--- src/rtl/regfile_issue_stage_pkg.sv ---
// regfile_issue_stage_pkg
//   RV32 ISA constants shared by the issue stage: opcode values, the
//   instruction field layout, register index width and helper functions.
//   Build option: RF_BYPASS_EN (when defined, a writeback landing in the
//   accept cycle is forwarded to the operands and clears the source hazard).
package regfile_issue_stage_pkg;

  localparam int REG_IDX_W = 5;

  localparam logic [6:0] OP_STORE  = 7'b0100011;
  localparam logic [6:0] OP_BRANCH = 7'b1100011;
  localparam logic [6:0] OP_IMM    = 7'b0010011;
  localparam logic [6:0] OP_REG    = 7'b0110011;

  // Field bit positions inside a 32-bit instruction word.
  localparam int OPCODE_LSB = 0;
  localparam int RD_LSB     = 7;
  localparam int FUNCT3_LSB = 12;
  localparam int RS1_LSB    = 15;
  localparam int RS2_LSB    = 20;
  localparam int FUNCT7_LSB = 25;

`ifdef RF_BYPASS_EN
  localparam logic BYPASS_EN = 1'b1;
`else
  localparam logic BYPASS_EN = 1'b0;
`endif

  // MSB-first so a plain cast of the instruction word lines up with the fields above.
  typedef struct packed {
    logic [6:0]           funct7;
    logic [REG_IDX_W-1:0] rs2;
    logic [REG_IDX_W-1:0] rs1;
    logic [2:0]           funct3;
    logic [REG_IDX_W-1:0] rd;
    logic [6:0]           opcode;
  } instr_fields_t;

  // Stores and branches carry immediate bits in the rd slot.
  function automatic logic writes_rd(input logic [6:0] opcode);
    logic w;
    case (opcode)
      OP_STORE, OP_BRANCH: w = 1'b0;
      default:             w = 1'b1;
    endcase
    return w;
  endfunction

  // x0 and indices beyond the implemented file never hold state.
  function automatic logic idx_ok(input logic [REG_IDX_W-1:0] idx, input int nregs);
    return (idx != 5'd0) && (int'({27'd0, idx}) < nregs);
  endfunction

endpackage

--- src/rtl/regfile_issue_stage_if.sv ---
// regfile_issue_stage_if
//   Bundles the fetch-side instruction handshake, the ALU-side issue bundle,
//   the writeback port and the stall counter of the issue stage.
//   master: environment (fetch, ALU, writeback driver)
//   slave : the issue stage
interface regfile_issue_stage_if #(
  parameter int XLEN  = 32,
  parameter int CNT_W = 16
);
  logic              instr_valid;
  logic              instr_ready;
  logic [31:0]       instr;
  logic              dec_valid;
  logic              dec_ready;
  logic [6:0]        dec_opcode;
  logic [4:0]        dec_rd;
  logic [2:0]        dec_funct3;
  logic [6:0]        dec_funct7;
  logic [11:0]       dec_imm;
  logic [XLEN-1:0]   dec_rs1_data;
  logic [XLEN-1:0]   dec_rs2_data;
  logic              wb_en;
  logic [4:0]        wb_addr;
  logic [XLEN-1:0]   wb_data;
  logic [CNT_W-1:0]  stall_cnt;

  modport master (
    output instr_valid, instr, dec_ready, wb_en, wb_addr, wb_data,
    input  instr_ready, dec_valid, dec_opcode, dec_rd, dec_funct3, dec_funct7,
           dec_imm, dec_rs1_data, dec_rs2_data, stall_cnt
  );

  modport slave (
    input  instr_valid, instr, dec_ready, wb_en, wb_addr, wb_data,
    output instr_ready, dec_valid, dec_opcode, dec_rd, dec_funct3, dec_funct7,
           dec_imm, dec_rs1_data, dec_rs2_data, stall_cnt
  );
endinterface

--- src/rtl/regfile_issue_stage_scoreboard.sv ---
// regfile_issue_stage_scoreboard
//   Pending-write tracker. One busy bit per architectural register, set when
//   a writing instruction issues and cleared by its writeback.
//   Ports: clk, rst (sync, active-high), rs1/rs2/rd + rd_write of the offered
//   instruction, set_en (instruction accepted), wb_en/wb_addr, hazard out.
//   Build option: RF_BYPASS_EN lets a same-cycle writeback clear a source hazard.
module regfile_issue_stage_scoreboard
  import regfile_issue_stage_pkg::*;
#(
  parameter int NREGS = 32
) (
  input  logic                 clk,
  input  logic                 rst,
  input  logic [REG_IDX_W-1:0] rs1,
  input  logic [REG_IDX_W-1:0] rs2,
  input  logic [REG_IDX_W-1:0] rd,
  input  logic                 rd_write,
  input  logic                 set_en,
  input  logic                 wb_en,
  input  logic [REG_IDX_W-1:0] wb_addr,
  output logic                 hazard
);
  localparam int RIDX_W = $clog2(NREGS);

  logic [NREGS-1:0] busy_r;
  logic [NREGS-1:0] set_mask_s;
  logic [NREGS-1:0] clr_mask_s;
  logic             rs1_busy_s;
  logic             rs2_busy_s;
  logic             rd_busy_s;

  function automatic logic busy_of(input logic [NREGS-1:0] vec,
                                   input logic [REG_IDX_W-1:0] idx);
    logic b;
    b = 1'b0;
    if (idx_ok(idx, NREGS)) begin
      b = vec[idx[RIDX_W-1:0]];
    end else begin
      b = 1'b0;
    end
    return b;
  endfunction

  // One-hot set/clear masks for this edge.
  always_comb begin
    set_mask_s = '0;
    clr_mask_s = '0;
    if (set_en && rd_write && idx_ok(rd, NREGS)) begin
      set_mask_s[rd[RIDX_W-1:0]] = 1'b1;
    end else begin
      set_mask_s = '0;
    end
    if (wb_en && idx_ok(wb_addr, NREGS)) begin
      clr_mask_s[wb_addr[RIDX_W-1:0]] = 1'b1;
    end else begin
      clr_mask_s = '0;
    end
  end

  // Busy vector; set is applied after clear so a same-edge set wins.
  always_ff @(posedge clk) begin
    if (rst) begin
      busy_r <= '0;
    end else begin
      busy_r <= (busy_r & ~clr_mask_s) | set_mask_s;
    end
  end

  // RAW on either source, WAW on the destination.
  always_comb begin
    rs1_busy_s = busy_of(busy_r, rs1) & ~(BYPASS_EN & wb_en & (wb_addr == rs1));
    rs2_busy_s = busy_of(busy_r, rs2) & ~(BYPASS_EN & wb_en & (wb_addr == rs2));
    rd_busy_s  = rd_write & busy_of(busy_r, rd);
    hazard     = rs1_busy_s | rs2_busy_s | rd_busy_s;
  end

endmodule

--- src/rtl/regfile_issue_stage.sv ---
// regfile_issue_stage
//   Integer register file plus RV32 decode/issue register. Accepts an
//   instruction when the issue register is free (or draining) and no hazard
//   exists, and presents the decoded bundle with operands one cycle later.
//   Ports: clk, rst (sync, active-high), bus (regfile_issue_stage_if.slave:
//   instr handshake, dec_* bundle handshake, wb_* writeback, stall_cnt).
//   Build option: RF_BYPASS_EN forwards a same-cycle writeback to the operands.
module regfile_issue_stage
  import regfile_issue_stage_pkg::*;
#(
  parameter int XLEN  = 32,
  parameter int NREGS = 32,
  parameter int CNT_W = 16
) (
  input logic                  clk,
  input logic                  rst,
  regfile_issue_stage_if.slave bus
);
  localparam int RIDX_W = $clog2(NREGS);

  instr_fields_t    f_s;
  logic [XLEN-1:0]  reg_r [NREGS];
  logic             hazard_s;
  logic             wr_rd_s;
  logic             instr_ready_s;
  logic             accept_s;
  logic [XLEN-1:0]  rs1_data_s;
  logic [XLEN-1:0]  rs2_data_s;
  logic             wb_hit1_s;
  logic             wb_hit2_s;

  logic             dec_valid_r;
  logic [6:0]       dec_opcode_r;
  logic [4:0]       dec_rd_r;
  logic [2:0]       dec_funct3_r;
  logic [6:0]       dec_funct7_r;
  logic [11:0]      dec_imm_r;
  logic [XLEN-1:0]  dec_rs1_data_r;
  logic [XLEN-1:0]  dec_rs2_data_r;
  logic [CNT_W-1:0] stall_cnt_r;

  assign f_s           = instr_fields_t'(bus.instr);
  assign wr_rd_s       = writes_rd(f_s.opcode);
  assign instr_ready_s = (!dec_valid_r || bus.dec_ready) && !hazard_s;
  assign accept_s      = bus.instr_valid && instr_ready_s;

  regfile_issue_stage_scoreboard #(.NREGS(NREGS)) u_sb (
    .clk      (clk),
    .rst      (rst),
    .rs1      (f_s.rs1),
    .rs2      (f_s.rs2),
    .rd       (f_s.rd),
    .rd_write (wr_rd_s),
    .set_en   (accept_s),
    .wb_en    (bus.wb_en),
    .wb_addr  (bus.wb_addr),
    .hazard   (hazard_s)
  );

  // Operand read: forwarded writeback first (bypass builds), then the array; x0/out-of-range read 0.
  always_comb begin
    wb_hit1_s  = BYPASS_EN && bus.wb_en && idx_ok(bus.wb_addr, NREGS) && (bus.wb_addr == f_s.rs1);
    wb_hit2_s  = BYPASS_EN && bus.wb_en && idx_ok(bus.wb_addr, NREGS) && (bus.wb_addr == f_s.rs2);
    rs1_data_s = '0;
    rs2_data_s = '0;
    if (wb_hit1_s) begin
      rs1_data_s = bus.wb_data;
    end else if (idx_ok(f_s.rs1, NREGS)) begin
      rs1_data_s = reg_r[f_s.rs1[RIDX_W-1:0]];
    end else begin
      rs1_data_s = '0;
    end
    if (wb_hit2_s) begin
      rs2_data_s = bus.wb_data;
    end else if (idx_ok(f_s.rs2, NREGS)) begin
      rs2_data_s = reg_r[f_s.rs2[RIDX_W-1:0]];
    end else begin
      rs2_data_s = '0;
    end
  end

  // Register array write port; x0 and out-of-range writebacks are dropped.
  always_ff @(posedge clk) begin
    if (rst) begin
      for (int i = 0; i < NREGS; i++) begin
        reg_r[i] <= '0;
      end
    end else if (bus.wb_en && idx_ok(bus.wb_addr, NREGS)) begin
      reg_r[bus.wb_addr[RIDX_W-1:0]] <= bus.wb_data;
    end
  end

  // Issue register: load on accept, hold while stalled downstream, empty after handshake.
  always_ff @(posedge clk) begin
    if (rst) begin
      dec_valid_r    <= 1'b0;
      dec_opcode_r   <= 7'd0;
      dec_rd_r       <= 5'd0;
      dec_funct3_r   <= 3'd0;
      dec_funct7_r   <= 7'd0;
      dec_imm_r      <= 12'd0;
      dec_rs1_data_r <= '0;
      dec_rs2_data_r <= '0;
    end else if (accept_s) begin
      dec_valid_r    <= 1'b1;
      dec_opcode_r   <= f_s.opcode;
      dec_rd_r       <= f_s.rd;
      dec_funct3_r   <= f_s.funct3;
      dec_funct7_r   <= f_s.funct7;
      dec_imm_r      <= {f_s.funct7, f_s.rs2};
      dec_rs1_data_r <= rs1_data_s;
      dec_rs2_data_r <= rs2_data_s;
    end else if (bus.dec_ready) begin
      dec_valid_r    <= 1'b0;
    end
  end

  // Saturating count of cycles an offered instruction was refused.
  always_ff @(posedge clk) begin
    if (rst) begin
      stall_cnt_r <= '0;
    end else if (bus.instr_valid && !instr_ready_s && (stall_cnt_r != '1)) begin
      stall_cnt_r <= stall_cnt_r + CNT_W'(1);
    end
  end

  assign bus.instr_ready  = instr_ready_s;
  assign bus.dec_valid    = dec_valid_r;
  assign bus.dec_opcode   = dec_opcode_r;
  assign bus.dec_rd       = dec_rd_r;
  assign bus.dec_funct3   = dec_funct3_r;
  assign bus.dec_funct7   = dec_funct7_r;
  assign bus.dec_imm      = dec_imm_r;
  assign bus.dec_rs1_data = dec_rs1_data_r;
  assign bus.dec_rs2_data = dec_rs2_data_r;
  assign bus.stall_cnt    = stall_cnt_r;

endmodule

--- src/flat_wrapper.sv ---
// flat-port wrapper written by rule: the top's interface ports become plain ports
module regfile_issue_stage_flat import regfile_issue_stage_pkg::*;
#(
  parameter int XLEN  = 32,
  parameter int NREGS = 32,
  parameter int CNT_W = 16
)
  (clk, rst, bus_instr_valid, bus_instr, bus_dec_ready, bus_wb_en, bus_wb_addr, bus_wb_data, bus_instr_ready, bus_dec_valid, bus_dec_opcode, bus_dec_rd, bus_dec_funct3, bus_dec_funct7, bus_dec_imm, bus_dec_rs1_data, bus_dec_rs2_data, bus_stall_cnt);
  regfile_issue_stage_if #(.XLEN(XLEN), .CNT_W(CNT_W)) bus_i ();
  input logic clk;
  input logic rst;
  input wire logic [$bits(bus_i.instr_valid)-1:0] bus_instr_valid;
  input wire logic [$bits(bus_i.instr)-1:0] bus_instr;
  input wire logic [$bits(bus_i.dec_ready)-1:0] bus_dec_ready;
  input wire logic [$bits(bus_i.wb_en)-1:0] bus_wb_en;
  input wire logic [$bits(bus_i.wb_addr)-1:0] bus_wb_addr;
  input wire logic [$bits(bus_i.wb_data)-1:0] bus_wb_data;
  output wire logic [$bits(bus_i.instr_ready)-1:0] bus_instr_ready;
  output wire logic [$bits(bus_i.dec_valid)-1:0] bus_dec_valid;
  output wire logic [$bits(bus_i.dec_opcode)-1:0] bus_dec_opcode;
  output wire logic [$bits(bus_i.dec_rd)-1:0] bus_dec_rd;
  output wire logic [$bits(bus_i.dec_funct3)-1:0] bus_dec_funct3;
  output wire logic [$bits(bus_i.dec_funct7)-1:0] bus_dec_funct7;
  output wire logic [$bits(bus_i.dec_imm)-1:0] bus_dec_imm;
  output wire logic [$bits(bus_i.dec_rs1_data)-1:0] bus_dec_rs1_data;
  output wire logic [$bits(bus_i.dec_rs2_data)-1:0] bus_dec_rs2_data;
  output wire logic [$bits(bus_i.stall_cnt)-1:0] bus_stall_cnt;
  assign bus_i.instr_valid = bus_instr_valid;
  assign bus_i.instr = bus_instr;
  assign bus_i.dec_ready = bus_dec_ready;
  assign bus_i.wb_en = bus_wb_en;
  assign bus_i.wb_addr = bus_wb_addr;
  assign bus_i.wb_data = bus_wb_data;
  assign bus_instr_ready = bus_i.instr_ready;
  assign bus_dec_valid = bus_i.dec_valid;
  assign bus_dec_opcode = bus_i.dec_opcode;
  assign bus_dec_rd = bus_i.dec_rd;
  assign bus_dec_funct3 = bus_i.dec_funct3;
  assign bus_dec_funct7 = bus_i.dec_funct7;
  assign bus_dec_imm = bus_i.dec_imm;
  assign bus_dec_rs1_data = bus_i.dec_rs1_data;
  assign bus_dec_rs2_data = bus_i.dec_rs2_data;
  assign bus_stall_cnt = bus_i.stall_cnt;
  regfile_issue_stage #(.XLEN(XLEN), .NREGS(NREGS), .CNT_W(CNT_W)) u_core (.clk(clk), .rst(rst), .bus(bus_i));
endmodule
--- config.mk ---
export PLATFORM = ihp-sg13g2
export DESIGN_NAME = regfile_issue_stage_flat
export DESIGN_NICKNAME = d
export VERILOG_FILES = /design/src/rtl/regfile_issue_stage_pkg.sv /design/src/rtl/regfile_issue_stage_if.sv /design/src/rtl/regfile_issue_stage_scoreboard.sv /design/src/rtl/regfile_issue_stage.sv /design/src/flat_wrapper.sv
export SDC_FILE = /design/constraint.sdc
export NUM_CORES = 2
export LEC_CHECK = 0
export ABC_CLOCK_PERIOD_IN_PS = 2360
export BUFFER_PORTS_ARGS = -buffer_cell sg13g2_buf_2
export CAP_MARGIN = 20
export CORE_MARGIN = 20
export CORE_UTILIZATION = 25
export DETAILED_ROUTE_END_ITERATION = 10
export HOLD_SLACK_MARGIN = 0.06
export SLEW_MARGIN = 20
export SYNTH_ARGS = -nofsm -noshare
export SYNTH_HDL_FRONTEND = slang
export SYNTH_SLANG_ARGS = --single-unit
--- constraint.sdc ---
create_clock -name clk -period 2.36 [get_ports clk]
set_input_delay 0.236 -clock clk [delete_from_list [all_inputs] [get_ports clk]]
set_output_delay 0.236 -clock clk [all_outputs]
set_load 0.02 [all_outputs]
==> impl_metrics.env <==
export IMPL_drv_fanout=1
export IMPL_power_density_nw_per_um2=364
export IMPL_fmax_mhz=429
export IMPL_cts_tree="done"
export IMPL_max_slew_margin_rel_pct=57.9
export IMPL_global_route_peak_usage_layer="Metal2"
export IMPL_metal4_usage_in_global_routing_pct=0.539
export IMPL_max_cap_violations=0
export IMPL_failing_checks="fanout limit"
export IMPL_cts_htree_levels=5
export IMPL_grt_overflow_total=0
export IMPL_die_h_um=709
export IMPL_fp_coreArea_um2=445000
export IMPL_dpl_cell_area_um2=124000
export IMPL_path_clk_slew_ns=0.03
export IMPL_grt_first_pass_wirelength_mm=459
export IMPL_yosysWarningCount=1
export IMPL_max_slew_worst_pin_slew_ns=1.06
export IMPL_cts_path_max_buffers=4
export IMPL_grt_util_metal2_pct=17.7
export IMPL_crit_path_cell_trace="dlygate4sd3_1, buf_2, nand3b_1, nand2b_1, nand4_1, mux2_1, o21ai_1, buf_1, nand3_1, buf_4, buf_2, buf_1, nand2_1, a21oi_1"
export IMPL_avgViaCountPerCell=6.85
export IMPL_ys_top_cells_by_count="sg13g2_dfrbpq_1 (1131), sg13g2_inv_1 (779), sg13g2_a22oi_1 (741), sg13g2_nand2_1 (630), sg13g2_mux4_1 (552)"
export IMPL_worst_path_max_fanout=8
export IMPL_rsz0062_at_grt="no"
export IMPL_die_width_um=709
export IMPL_worst_clock_skew_ns=0.0279
export IMPL_antennaDiodeCount=0
export IMPL_timing_worst_setup_path_type="in2reg"
export IMPL_initialDrtViolationCount=4218
export IMPL_synth_distinct_cells=32
export IMPL_grt_start_max_net_pins=17
export IMPL_timing_critical_path_slowest_cell_delay_ns=0.40
export IMPL_antenna_found_initial=3
export IMPL_nNetsFinal=7506
export IMPL_firstDrtPassIters=5
export IMPL_worst_endpoint_required_ns=2.64
export IMPL_place_gp_congestion=0.517
export IMPL_timing_final_max_slew_violations=0
export IMPL_grt_use_total_pct=8.10
export IMPL_reg2reg_setup_slack_ns=0.25
export IMPL_syn2layout_area_growth_pct=19.7
export IMPL_hold_path_class="in2reg"
export IMPL_share_of_cells_above_drive_strength_1_pct=9.17
export IMPL_clk_root_buffer_cell="sg13g2_buf_16"
export IMPL_timing_critical_path_slowest_stage_cell="sg13g2_nand3b_1"
export IMPL_n_tap_cell=0
export IMPL_clock_sinks=1131
export IMPL_drc=0
export IMPL_average_size_of_a_mapped_cell_um2=19.9
export IMPL_run_status="complete, but fails checks"
export IMPL_setup_worst_path_start_class="primary input"
export IMPL_ys_seq_elements=1131
export IMPL_placementRows=176
export IMPL_hold_viol=0
export IMPL_hpwlAfterDp_mm=249
export IMPL_io_pins=190
export IMPL_top_cell_type_s_share_of_synthesized_area_pct=49.5
export IMPL_synth_cell_area_um2=112000
export IMPL_die_ar_um2=503000
export IMPL_setup_viol_count_final=0
export IMPL_drt_wirelength_per_cell_um=43.9
export IMPL_total_routed_wirelength_mm=327
export IMPL_synthMostInstantiatedCell="sg13g2_dfrbpq_1"
export IMPL_residual_antenna_violating_net_count_after_detailed_routing=0
export IMPL_initial_standard_cell_utilization_of_the_core_pct=25.2
export IMPL_final_period_utilization_pct=98.8
export IMPL_power_leakage_nw=20200
export IMPL_vdd_drop_max_uv=9830
export IMPL_finalCriticalPeriod_ns=2.33
export IMPL_syn_inst=5613
export IMPL_summed_negative_setup_slack_over_all_endpoints_ns=0
export IMPL_routed_via_count=51000
export IMPL_cts_buffers_inserted=191
export IMPL_worstSetupEndpointType="register"
export IMPL_critical_path_n_buffers_inverters=6
export IMPL_synth_seq_area_share_pct=49.5
export IMPL_grt_util_metal3_pct=14.3
export IMPL_final_design_area_no_fill_um2=134000
export IMPL_netlist_top_cell_by_area="sg13g2_dfrbpq_1"
export IMPL_cp_top_family="buffers and inverters"
export IMPL_clock_insertion_delay_at_the_later_pin_of_the_skew_report_ns=0.44
export IMPL_numPortBuffers=189
export IMPL_critical_path_arrival_ns=2.61
export IMPL_fillCellCount=28600
export IMPL_synth_flop_cell="sg13g2_dfrbpq_1"
export IMPL_first_global_vias=50800
export IMPL_synth_area_leaders="sg13g2_dfrbpq_1 (49%), sg13g2_mux4_1 (19%), sg13g2_a22oi_1 (7.2%), sg13g2_mux2_1 (4.1%), sg13g2_nand2_1 (4.1%)"
## final cells by class
cell class | instances | area (um^2) | area share [%]
Sequential cell | 1131 | 55400 | 41.4
Tie cell | 1131 | 8210 | 6.13
Clock buffer | 206 | 9320 | 6.96
Inverter | 779 | 4240 | 3.16
Timing Repair Buffer | 1182 | 10600 | 7.94
Multi-Input combinational cell | 3016 | 46200 | 34.5
Clock inverter | 1 | 7.26 | 0.00542
## worst min-delay path, cell delays in order
cell	delay (ns)
sg13g2_buf_2	0.13
sg13g2_a22oi_1	0.09
sg13g2_inv_1	0.03
## layer usage
metal | up-vias | wire length, um
Metal1 | 23900 | -
Metal2 | 24600 | 147000
Metal3 | 2429 | 159000
Metal4 | 116 | 19900
Metal5 | - | 2070
## cell families (layout without fill, tap and decap cells)
family          count (synthesis)  count (layout)  synth area share (%)
simple gates                  983             983                  7.01
other cells                     1            1131               0.00648
xor+xnor                        1               1                0.0130
compound gates               1227            1227                  11.3
mux                           805             805                  22.9
flops                        1131            1131                  49.5
buf+inv                      1465            2168                  9.28
## per-stage QoR
step | utilization, % | setup WS [ns] | hold slack (ns) | power [mW] | cells
2_1_floorplan | - | 0.727 | 0.281 | 28.8 | 6743
3_3_place_gp | 27.8 | 0.0676 | 0.285 | 29.7 | 7177
3_5_place_dp | 27.8 | 0.0546 | 0.289 | 29.7 | 7178
4_1_cts | 30.1 | 0.0603 | 0.0684 | 48.6 | 7442
5_1_grt | 30.1 | 0.0185 | 0.0746 | 49.6 | 7446
6_report | 30.1 | 0.0288 | 0.117 | 48.8 | 7446
## registers in the layout (all words and copies together) (netlist names)
signal                   count
u_core.bus.dec_rs2_data     32
u_core.reg_r               992
u_core.bus.dec_opcode        7
u_core.bus.stall_cnt        16
u_core.bus.dec_funct3        3
u_core.bus.dec_funct7        1
u_core.u_sb.busy_r          31
u_core.bus.dec_rs1_data     32
u_core.bus.dec_imm          11
u_core.bus.dec_rd            5
u_core.bus.dec_valid         1
## cells in the final DEF, fill, tap and decap left out, types with 2 or more instances in the layout
cell type,instances
sg13g2_a21oi_1,314
sg13g2_a221oi_1,38
sg13g2_a22oi_1,741
sg13g2_and2_1,15
sg13g2_and3_1,9
sg13g2_and4_1,9
sg13g2_buf_1,657
sg13g2_buf_16,207
sg13g2_buf_2,396
sg13g2_buf_4,44
sg13g2_buf_8,27
sg13g2_dfrbpq_1,1131
sg13g2_dlygate4sd3_1,57
sg13g2_inv_1,779
sg13g2_mux2_1,253
sg13g2_mux4_1,552
sg13g2_nand2_1,629
sg13g2_nand2b_1,117
sg13g2_nand3_1,15
sg13g2_nand3b_1,18
sg13g2_nand4_1,7
sg13g2_nor2_1,68
sg13g2_nor2_2,2
sg13g2_nor2b_1,58
sg13g2_nor2b_2,2
sg13g2_nor3_1,27
sg13g2_nor3_2,2
sg13g2_nor4_1,2
sg13g2_o21ai_1,134
sg13g2_tiehi,1131
## power by group
group / switching [mW] / internal [mW]
sequential: 0.0956 / 26.2
clock: 6.39 / 12.7
combinational: 1.83 / 1.57
## final timing paths
check | from | endpoint | depth (start not counted)
setup reg to reg | u_core.u_sb.busy_r[4] | u_core.bus.dec_opcode[4] | 12
hold reg to reg | u_core.bus.dec_rs2_data[15] | u_core.bus.dec_rs2_data[15] | 2
setup / recovery | bus_instr[9] | u_core.bus.dec_rs1_data[3] | 14
hold / removal | bus_wb_data[6] | u_core.reg_r[25][6] | 3
## timing repair
item	in CTS	in global routing
resized for setup	1	0
pin swaps	0	1
endpoints found under the hold margin	163	0
hold buffers	57	0
endpoints found under the setup margin	1	1
setup buffers	0	4
Power figures use the tool's default switching activity.
